### config.mk
export PLATFORM = asap7
export DESIGN_NAME = alu_arbiter
export DESIGN_NICKNAME = d
export VERILOG_FILES = /design/src/rtl/alu_pkg.sv /design/src/rtl/alu_core.sv /design/src/rtl/alu_arbiter.sv
export SDC_FILE = /design/constraint.sdc
export NUM_CORES = 1
export LEC_CHECK = 0
export BUFFER_PORTS_ARGS = -buffer_cell BUFx3_ASAP7_75t_R
export CAP_MARGIN = 20
export CORE_MARGIN = 2
export CORE_UTILIZATION = 51
export CORNER = WC
export DETAILED_ROUTE_END_ITERATION = 6
export PLACE_DENSITY = 0.86
export SKIP_LAST_GASP = 1
export SYNTH_ARGS = -nofsm -noshare
export SYNTH_HDL_FRONTEND = slang
export SYNTH_SLANG_ARGS = --single-unit
### constraint.sdc
# times in ps, capacitances in fF
create_clock -name clk -period 695 [get_ports clk]
set_input_delay 173.75 -clock clk [delete_from_list [all_inputs] [get_ports clk]]
set_output_delay 173.75 -clock clk [all_outputs]
set_load 10 [all_outputs]
### src/rtl/alu_pkg.sv
// Shared constants for the arbitrated ALU: opcodes, FSM encoding,
// default widths.
package alu_pkg;

    localparam int WIDTH_DEF = 32;
    localparam int NREQ_DEF  = 4;

    localparam logic [2:0] OP_ADD  = 3'b000;
    localparam logic [2:0] OP_SUB  = 3'b001;
    localparam logic [2:0] OP_INC  = 3'b010;
    localparam logic [2:0] OP_DEC  = 3'b011;
    localparam logic [2:0] OP_PASS = 3'b100;
    localparam logic [2:0] OP_NOT  = 3'b101;
    localparam logic [2:0] OP_OR   = 3'b110;
    localparam logic [2:0] OP_AND  = 3'b111;

    localparam logic [1:0] ST_IDLE = 2'd0;
    localparam logic [1:0] ST_EXEC = 2'd1;
    localparam logic [1:0] ST_RESP = 2'd2;

    // Requester-ID width; never narrower than one bit.
    function automatic int idw(input int n);
        return (n > 1) ? $clog2(n) : 1;
    endfunction

endpackage

### src/rtl/alu_core.sv
// Combinational ALU datapath; all arithmetic wraps modulo 2^WIDTH.
module alu_core
    import alu_pkg::*;
#(
    parameter int WIDTH = WIDTH_DEF
) (
    input  logic [WIDTH-1:0] a,
    input  logic [WIDTH-1:0] b,
    input  logic [2:0]       opcode,
    output logic [WIDTH-1:0] y
);

    always_comb begin
        y = '0;
        unique case (opcode)
            OP_ADD:  y = a + b;
            OP_SUB:  y = a - b;
            OP_INC:  y = a + WIDTH'(1);
            OP_DEC:  y = a - WIDTH'(1);
            OP_PASS: y = a;
            OP_NOT:  y = ~a;
            OP_OR:   y = a | b;
            OP_AND:  y = a & b;
            default: y = '0;
        endcase
    end

endmodule

### src/rtl/alu_arbiter.sv
// Round-robin arbiter sharing one ALU among NREQ requesters;
// one operation in flight, IDLE -> EXEC -> RESP.
module alu_arbiter
    import alu_pkg::*;
#(
    parameter  int WIDTH = WIDTH_DEF,
    parameter  int NREQ  = NREQ_DEF,
    localparam int IDW   = idw(NREQ)
) (
    input  logic                  clk,
    input  logic                  rst,
    input  logic [NREQ-1:0]       req_valid,
    input  logic [3*NREQ-1:0]     req_opcode,
    input  logic [WIDTH*NREQ-1:0] req_a,
    input  logic [WIDTH*NREQ-1:0] req_b,
    output logic [NREQ-1:0]       req_ready,
    output logic                  rsp_valid,
    input  logic                  rsp_ready,
    output logic [IDW-1:0]        rsp_id,
    output logic [WIDTH-1:0]      rsp_y,
    output logic                  busy
);

    logic [1:0]       state;
    logic [IDW-1:0]   rr_ptr;
    logic [2:0]       op_q;
    logic [WIDTH-1:0] a_q;
    logic [WIDTH-1:0] b_q;
    logic [IDW-1:0]   id_q;

    logic             gnt_found;
    logic [IDW-1:0]   gnt_idx;
    logic [2:0]       sel_op;
    logic [WIDTH-1:0] sel_a;
    logic [WIDTH-1:0] sel_b;
    logic [WIDTH-1:0] alu_y;
    logic [IDW-1:0]   ptr_next;
    logic             accept;
    logic             rsp_done;

    // First requesting index at or above rr_ptr, wrapping to 0.
    always_comb begin
        int j;
        j         = 0;
        gnt_found = 1'b0;
        gnt_idx   = '0;
        for (int k = 0; k < NREQ; k++) begin
            j = int'(rr_ptr) + k;
            if (j >= NREQ) begin
                j = j - NREQ;
            end
            if (!gnt_found && req_valid[j]) begin
                gnt_found = 1'b1;
                gnt_idx   = IDW'(j);
            end
        end
    end

    always_comb begin
        sel_op = req_opcode[3*int'(gnt_idx) +: 3];
        sel_a  = req_a[WIDTH*int'(gnt_idx) +: WIDTH];
        sel_b  = req_b[WIDTH*int'(gnt_idx) +: WIDTH];
    end

    always_comb begin
        req_ready = '0;
        if (state == ST_IDLE && !rst && gnt_found) begin
            req_ready[gnt_idx] = 1'b1;
        end
    end

    assign accept    = (state == ST_IDLE) && gnt_found;
    assign rsp_valid = (state == ST_RESP);
    assign rsp_done  = rsp_valid && rsp_ready;
    assign busy      = (state != ST_IDLE);

    always_comb begin
        ptr_next = rsp_id + IDW'(1);
        if (rsp_id == IDW'(NREQ - 1)) begin
            ptr_next = '0;
        end
    end

    alu_core #(
        .WIDTH (WIDTH)
    ) u_alu (
        .a      (a_q),
        .b      (b_q),
        .opcode (op_q),
        .y      (alu_y)
    );

    always_ff @(posedge clk) begin
        if (rst) begin
            state  <= ST_IDLE;
            rr_ptr <= '0;
            op_q   <= '0;
            a_q    <= '0;
            b_q    <= '0;
            id_q   <= '0;
            rsp_y  <= '0;
            rsp_id <= '0;
        end else begin
            case (state)
                ST_IDLE: begin
                    if (accept) begin
                        op_q  <= sel_op;
                        a_q   <= sel_a;
                        b_q   <= sel_b;
                        id_q  <= gnt_idx;
                        state <= ST_EXEC;
                    end
                end
                ST_EXEC: begin
                    rsp_y  <= alu_y;
                    rsp_id <= id_q;
                    state  <= ST_RESP;
                end
                ST_RESP: begin
                    if (rsp_done) begin
                        rr_ptr <= ptr_next;
                        state  <= ST_IDLE;
                    end
                end
                default: state <= ST_IDLE;
            endcase
        end
    end

endmodule

==> results.cfg, run 1 <==
[status]
violations = negative setup slack
status = complete, but fails checks

[finish]
nets = 2152
fin_area_um2 = 213
regArea_um2 = 31.2
drive_above_1_share_pct = 58.4
multi_input_area_um2 = 123
diodes = 0
syn_to_final_growth_pct = 22.2
mostFrequentLayoutCell = BUFx3
nFillCells = 1588
fin_util_pct = 64.0
stdcell_count = 2015
mostFrequentLayoutCells = BUFx3, BUFx2, AO21x1

[hold_path]
hold_depth = 1
min_from = rsp_y[8]
min_to = rsp_y[8]
hold_path.class = flop to flop

[worst_setup_path]
path_buf_inv = 0
r2r-start = b_q[0]
critical_path_required_ps = 776
cp_slowest_cell = DFFHQNx1
crit_arrival_ps = 831
regToRegEndpoint = rsp_y[31]
reg2reg_depth = 12
cp_max_fo = 5
critPathTopFamily = simple AND/OR/NAND/NOR gates
r2r_setup_slack_ps = -56
cp_common_cell = XNOR2x2
crit_path_start_kind = flop
crit_cells = 12
path_class = flop to flop
worst_setup_path_end_kind = flop
slowest_delay_ps = 111
critical_path.cell_chain = AND5x2, AND4x2, XNOR2x2, OA21x2, XNOR2x2, OR4x1, OR5x1, AND2x4, OAI21x1, AO21x2, XNOR2x1, AO32x1

[sta]
fmax_mhz = 1330
maxSlewHeadroom_pct = 19.7
fin_ws_ps = -55.6
rsz0062_at_grt = yes
finClkSkew_ps = 10.0
worst_pin_slew_ps = 257
setup_viol_count_final = 23
maxSlewViolCount = 0
hold_viol_final = 0
finalCritPeriodShare_pct = 108
post-route-min-period_ps = 751

[clock_tree]
clkTransAtPathRegs_ps = 55
cts_buffers = 9
cts_tree = done
cts_num_sinks = 107
cts-root-buf = BUFx4
htree_levels = 3
clock_latency_ps = 106
cts_buffer_depth = 2

[pwr]
seqPwrFrac_pct = 21.6
p_comb_share_pct = 70.0
p_sw_share_pct = 41.8
powerDensity_nw_per_um2 = 4440
vdd_ir_drop_max_v = 0.00139
p_sw_mw = 0.396
power.share.clock_pct = 8.5
intPower_mw = 0.549
p_leak_nw = 2690

[detailed_routing]
wire_per_inst_um = 2.71
dr.pass1.iters = 6
vias = 16419
drt_first_iter_violations = 489
drt_wl_total_um = 5460
routed_via_density = 8.15
antenna_left = 0
drc = 0

[yosys]
synth_xor_area_share_pct = 5.95
synth_fa_ha_area_share_pct = 1.40
synthFlopType = DFFHQNx1
avgSynthCellArea_um2 = 0.116
synthSimpleGateAreaFrac_pct = 24.1
seq_area_frac_synth_pct = 17.9
syn-cell-area_um2 = 174
async_reset_ff_share_pct = 0
synth_area_leader_cell = DFFHQNx1
ys_types = 49
postSynthCellCount = 1510
yosysWarnings = 1
synthTopCellsByArea = DFFHQNx1, OA211x2, AO21x1, BUFx2, AO222x2
synth-seq-cells = 107
synth-compound-area-share_pct = 38.7
synth_top_area_share_pct = 17.9
synth_comb_area_leader = compound AO/OA/AOI/OAI gates
syn-num-nets = 1786

[floorplanning]
rows = 67
die_w_um = 22.5
die_area_um2 = 506
ios = 315
initial_core_util_pct = 52.4
dieHeight_um = 22.5
fp.coreArea_um2 = 333

[place]
portBuffers = 314
hpwl_um = 4610
place_congestion = 0.633
placed_cells = 1980
place_area_um2 = 209

[global_routing]
grt_usage_pct = 12.5
grt_max_degree = 103
gr-total-overflow = 0
grt_pass1_wl_um = 8100
grt_pass1_vias = 14785

[job]
max_cap_violations = 0
cells by family (layout without fill, tap and decap cells):
| family | after synthesis | in the layout |
|---|---|---|
| flops | 107 | 107 |
| fa+ha+maj | 18 | 18 |
| buf+inv | 313 | 683 |
| compound gates | 558 | 558 |
| xor+xnor | 64 | 64 |
| simple gates | 450 | 451 |
Yosys cell counts (7+ instances only):
cell        n
DFFHQNx1  107
NOR2x1     25
AO222x2    67
XNOR2x1     8
AND4x1     27
OR4x1      13
AND2x2    115
AND3x1     53
XNOR2x2    44
BUFx2     210
AO31x2      9
NAND2x1   118
XOR2x2     12
OR3x1      40
AOI211x1   18
NAND3x1    12
AOI21x1    22
OA211x2   136
OR2x2      25
OA21x2     42
OAI21x1    38
AO32x1      9
AO221x1    10
INVx1      90
MAJx2      17
AND5x1      7
OA31x2     11
AO21x1    179
layer usage:
layer  vias to the layer above  routed length, µm  GRT usage (%)
M7                           -                  0              0
M6                           2                  0              0
M5                           6                204           3.11
M4                         201               1080           8.40
M3                        1584               2480           24.0
M2                        8441               1690           25.5
M1                        6185                  -              -
worst max path at each step:
stage	slack [ps]	start	endpoint
after floorplan	-60	b_q[3]	rsp_y[31]
after global placement	-43	b_q[3]	rsp_y[27]
after detailed placement	-51	b_q[3]	rsp_y[29]
after CTS	-52	b_q[2]	rsp_y[27]
after global routing	-68	b_q[1]	rsp_y[29]
final	-56	b_q[0]	rsp_y[31]
power by group through the flow:
stage          combinational [mW]  sequential (mW)  clock, mW
6_report                    0.663            0.204     0.0802
5_1_grt                     0.685            0.205     0.0844
4_1_cts                     0.654            0.203     0.0802
3_5_place_dp                0.643            0.209          0
3_3_place_gp                0.635            0.208          0
2_1_floorplan               0.509            0.200          0
area by class of cell:
class,count,share of cell area (%)
clock buffer,10,0.465
timing repair buffer,575,22.8
clock inverter,6,0.492
multi-input combinational,1091,57.8
tap,134,1.83
inverter,92,1.93
sequential,107,14.7
stage by stage:
stage	setup TNS [ps]	worst slack (ps)	power, mW	hold WS (ps)
after floorplan	-460	-60.0	0.709	82.5
after global placement	-484	-43.2	0.843	86.1
after detailed placement	-659	-51.5	0.852	86.3
after CTS	-769	-52.3	0.938	86.9
after global routing	-1194	-68.1	0.975	89.9
final	-888	-55.6	0.948	85.6
registers in the layout (all words and copies together) (netlist names):
name    flops
b_q        32
rr_ptr      2
state       2
rsp_y      32
a_q        32
op_q        3
id_q        2
rsp_id      2
repair_timing:
action,CTS,global route
cloned,1,0
setup endpoints to repair,24,25
pin swaps,32,25
hold buffers,0,0
setup buffers,14,5
gates resized for setup,28,6
worst register-to-register path: stages (launching register included):
cell and delay, ps:
DFFHQNx1 111, AND5x2 84, AND4x2 76, XNOR2x2 67
OA21x2 42, XNOR2x2 43, OR4x1 58, OR5x1 73
AND2x4 39, OAI21x1 27, AO21x2 41, XNOR2x1 31
AO32x1 36
Power figures use the tool's default switching activity.
==> inputs of run 2 (changes only) <==
==> constraint.sdc (replaced) <==
# times in ps, capacitances in fF
create_clock -name clk -period 695 [get_ports clk]
set_input_delay 139 -clock clk [delete_from_list [all_inputs] [get_ports clk]]
set_output_delay 139 -clock clk [all_outputs]
set_load 10 [all_outputs]
==> results.cfg, run 2 (synthesis gave the netlist of run 1 again) <==
[status]
status = complete, but fails checks
violations = negative setup slack

[sta]
finalCritPeriodShare_pct = 109
rsz0062_at_grt = yes
fin_ws_ps = -60.9
fmax_mhz = 1320
finClkSkew_ps = 10.0
post-route-min-period_ps = 756
worst_pin_slew_ps = 275
hold_viol_final = 0
maxSlewViolCount = 0
maxSlewHeadroom_pct = 14.0
setup_viol_count_final = 23

[hold_path]
hold_path.class = primary input to flop
min_from = rsp_ready

[worst_setup_path]
cp_max_fo = 5
slowest_delay_ps = 110
path_buf_inv = 1
crit_arrival_ps = 836
critPathTopFamily = simple AND/OR/NAND/NOR gates
r2r-start = b_q[0]
crit_start = b_q[0]
critical_path.cell_chain = AND5x2, AND3x2, BUFx3, AO21x1, AO221x1, XNOR2x1, OR4x1, OR5x1, AND2x4, OAI21x1, XNOR2x2, AO21x1, AOI21x1
path_class = flop to flop
worst_setup_path_end_kind = flop
cp_common_cell = AO21x1
cp_slowest_cell = DFFHQNx1
crit_path_start_kind = flop
critical_path_required_ps = 775

[detailed_routing]
wl_m4_um = 1070
antenna_left = 0
wire_per_inst_um = 2.71
drc = 0
wl_m3_um = 2440
routed_via_density = 8.18
dr.pass1.iters = 4
drt_first_iter_violations = 609
vias = 16524
drt_wl_total_um = 5470
wl_m2_um = 1720

[finish]
drive_above_1_share_pct = 58.6
syn_to_final_growth_pct = 22.4
fin_area_um2 = 213
diodes = 0
mostFrequentLayoutCell = BUFx3
mostFrequentLayoutCells = BUFx3, BUFx2, AO21x1
reg_top3 = a_q: 32 flops, b_q: 32 flops, rsp_y: 32 flops
nets = 2157

[floorplanning]
rows = 67
ios = 315
dieHeight_um = 22.5
die_area_um2 = 506
die_w_um = 22.5
initial_core_util_pct = 52.4
fp.coreArea_um2 = 333

[global_routing]
grt_usage_pct = 12.5
m2_usage_pct = 25.6
grt_pass1_vias = 14817
grt_pass1_wl_um = 8130
grt_busiest_layer = M2
grt_use_m3_pct = 23.6
grt_max_degree = 96
gr-total-overflow = 0
grt_use_m4_pct = 8.39

[clock_tree]
cts_tree = done
htree_levels = 3
cts_buffers = 9
cts_buffer_depth = 2
clock_latency_ps = 105
clkTransAtPathRegs_ps = 55
cts_num_sinks = 107
cts-root-buf = BUFx4
cts_hold_buf = 0

[pwr]
p_leak_nw = 2700
vdd_ir_drop_max_v = 0.00151
powerDensity_nw_per_um2 = 4460

[place]
preCtsSetupSlack_ps = -52.6
place_congestion = 0.645
portBuffers = 314
place_area_um2 = 208
hpwl_um = 4550

[job]
max_cap_violations = 0
-- run 2: cell types whose count changed in the layout (fill, tap and decap cells not counted), sizes merged --
cell / delta
INV: -1
BUF: +6
-- run 2: power breakdown --
group | leakage, nW | internal (mW) | switching (mW) | total, mW
registers | 302 | 0.178 | 0.0257 | 0.204
logic | 2360 | 0.347 | 0.315 | 0.664
clock network | 31.7 | 0.0294 | 0.0553 | 0.0847
total | 2700 | 0.554 | 0.396 | 0.952
-- run 2: tightest hold or removal path: stages --
cell,delay (ps)
BUFx3,21
OR3x1,27
AOI21x1,14
-- run 2: final cells by class --
| class | count | area, µm² |
|---|---|---|
| multi-input cells | 1091 | 123 |
| fillers | 1555 | 120 |
| repair buffers | 580 | 49.0 |
| flip-flops and latches | 107 | 31.2 |
| inverters | 92 | 4.11 |
| well taps | 134 | 3.91 |
| clock buffers | 11 | 1.20 |
| clock inverters | 5 | 0.977 |
-- run 2: stage by stage --
stage          power (mW)  setup TNS (ps)  std cells  utilization (%)  hold WS, ps
2_1_floorplan       0.709            -460       1510                -         82.5
3_3_place_gp        0.842            -475       1978             62.5         85.9
3_5_place_dp        0.851            -717       1978             62.5         85.4
4_1_cts             0.942            -651       2016             63.9         67.9
5_1_grt             0.980           -1122       2020             64.1         65.2
6_report            0.952            -837       2020             64.1         69.7
-- run 2: what timing repair did --
item	in CTS	in global routing
resized for setup	33	6
cloned	1	0
setup endpoints to repair	22	25
pin swaps	40	13
setup buffers	21	4
-- run 2: path summary, 6_finish.rpt --
kind | end | slack [ps] | depth (start not counted)
max | rsp_y[27] | -61 | 13
min | state[1] | 70 | 3
max reg2reg | rsp_y[27] | -61 | 13
min reg2reg | rsp_y[20] | 85 | 1
-- run 2: metal layers --
layer  up-vias  share of wire, %
M1        6195                 -
M6           2                 0
M5           2               4.2
M4         197                20
M7           -              0.22
M2        8568                31
M3        1560                45
==> inputs of run 3 (changes only) <==
--- a/config.mk
+++ b/config.mk
@@ -11,6 +11,7 @@
 export CORE_UTILIZATION = 51
 export CORNER = WC
 export DETAILED_ROUTE_END_ITERATION = 6
+export MAX_ROUTING_LAYER = M5
 export PLACE_DENSITY = 0.86
 export SKIP_LAST_GASP = 1
 export SYNTH_ARGS = -nofsm -noshare
==> results.cfg, run 3 (synthesis gave the netlist of run 1 again) <==
[sta]
worst_pin_slew_ps = 238
hold_viol_final = 0
finalCritPeriodShare_pct = 109
post-route-min-period_ps = 759
maxSlewHeadroom_pct = 25.5
fin_ws_ps = -63.7
finClkSkew_ps = 10.4
maxSlewViolCount = 0
rsz0062_at_grt = yes
finalSetupTns_ps = -893
fmax_mhz = 1320
setup_viol_count_final = 22

[hold_path]
hold_path.class = primary input to flop

[clock_tree]
cts-root-buf = BUFx4
cts_buffer_depth = 2
cts_tree = done
clkTransAtPathRegs_ps = 59
htree_levels = 3
cts_buffers = 9
cts_num_sinks = 107
clock_latency_ps = 107

[global_routing]
grt_pass1_vias = 14587
grt_max_degree = 95
gr-total-overflow = 0
grt_pass1_wl_um = 8050
grt_usage_pct = 16.1

[finish]
mostFrequentLayoutCells = BUFx3, BUFx2, AO21x1
nFillCells = 1598
syn_to_final_growth_pct = 21.8
fin_area_um2 = 212
diodes = 0
mostFrequentLayoutCell = BUFx3
stdcell_count = 2003
drive_above_1_share_pct = 58.2
reg_top3 = a_q: 32 flops, b_q: 32 flops, rsp_y: 32 flops
regArea_um2 = 31.2
nets = 2140
multi_input_area_um2 = 123

[floorplanning]
dieHeight_um = 22.5
ios = 315
die_area_um2 = 506
die_w_um = 22.5
initial_core_util_pct = 52.4
rows = 67
fp.coreArea_um2 = 333

[status]
violations = negative setup slack
status = complete, but fails checks

[pwr]
powerDensity_nw_per_um2 = 4460
vdd_ir_drop_max_v = 0.00139
p_leak_nw = 2650

[worst_setup_path]
critPathTopFamily = simple AND/OR/NAND/NOR gates
cp_common_cell = XNOR2x2
critical_path_required_ps = 778
crit_path_start_kind = flop
slowest_delay_ps = 99
crit_arrival_ps = 842
cp_slowest_cell = DFFHQNx1
path_class = flop to flop
worst_setup_path_end_kind = flop
cp_max_fo = 5
path_buf_inv = 1
critical_path.cell_chain = BUFx3, AND5x2, AND4x2, XNOR2x2, OA21x2, XNOR2x2, OR4x1, OR5x1, AND2x2, OAI21x1, XNOR2x2, AO21x1, AOI21x1

[place]
portBuffers = 314
placed_cells = 1974
place_area_um2 = 208
hpwl_um = 4570
place_congestion = 0.709

[detailed_routing]
wire_per_inst_um = 2.74
drt_first_iter_violations = 448
wl_m4_um = 996
vias = 16423
drt_wl_total_um = 5480
routed_via_density = 8.20
wl_m3_um = 2510
dr.pass1.iters = 4
antenna_left = 0
top_layer_used = M5
wl_m2_um = 1780
drc = 0

[job]
max_cap_violations = 0
## run 3: cell types whose count changed in the layout (fill, tap and decap cells not counted), sizes merged
cell	delta
BUF	-19
CKINVDC	+2
## run 3: cell type report
cell class	count	area share, %
Clock buffer	9	0.432
Clock inverter	7	0.796
Inverter	92	1.94
Multi-Input combinational cell	1091	58.0
Sequential cell	107	14.7
Tap cell	134	1.84
Timing Repair Buffer	563	22.3
## run 3: power by group
group / switching [mW] / leakage [nW] / total, mW / internal [mW]
combinational: 0.315 / 2320 / 0.658 / 0.341
sequential: 0.0258 / 302 / 0.204 / 0.178
clock: 0.0602 / 31.1 / 0.0863 / 0.0261
## run 3: per-layer routing
metal	global-route usage, %	vias to the layer above
M1	-	6161
M2	26.6	8559
M3	24.1	1523
M4	6.98	180
M5	2.90	0
M6	-	0
M7	-	-
## run 3: stage by stage
| stage | hold WS (ps) | util, % | worst slack [ps] | power [mW] |
|---|---|---|---|---|
| floorplan | 82.5 | - | -60.0 | 0.709 |
| global placement | 85.8 | 62.4 | -43.2 | 0.841 |
| detailed placement | 85.1 | 62.4 | -49.5 | 0.851 |
| CTS | 59.9 | 63.5 | -48.3 | 0.937 |
| global route | 57.6 | 63.8 | -75.2 | 0.975 |
| finish | 61.8 | 63.8 | -63.7 | 0.948 |
## run 3: final timing paths
path	depth (start not counted)	startpoint	to	slack [ps]
setup / recovery	13	b_q[3]	rsp_y[27]	-64
hold reg to reg	1	rsp_y[16]	rsp_y[16]	85
setup reg to reg	13	b_q[3]	rsp_y[27]	-64
hold / removal	3	rsp_ready	state[1]	62
## run 3: worst reg2reg max path, stage by stage (launching register included)
cell	delay (ps)
DFFHQNx1	99
BUFx3	35
AND5x2	60
AND4x2	75
XNOR2x2	66
OA21x2	43
XNOR2x2	44
OR4x1	62
OR5x1	72
AND2x2	43
OAI21x1	28
XNOR2x2	59
AO21x1	34
AOI21x1	19
## run 3: timing repair
action	in CTS	in global routing
pin swaps	4	22
hold buffers	0	0
cloned	1	0
setup buffers	8	4
endpoints found under the setup margin	22	25
gates resized for setup	10	11
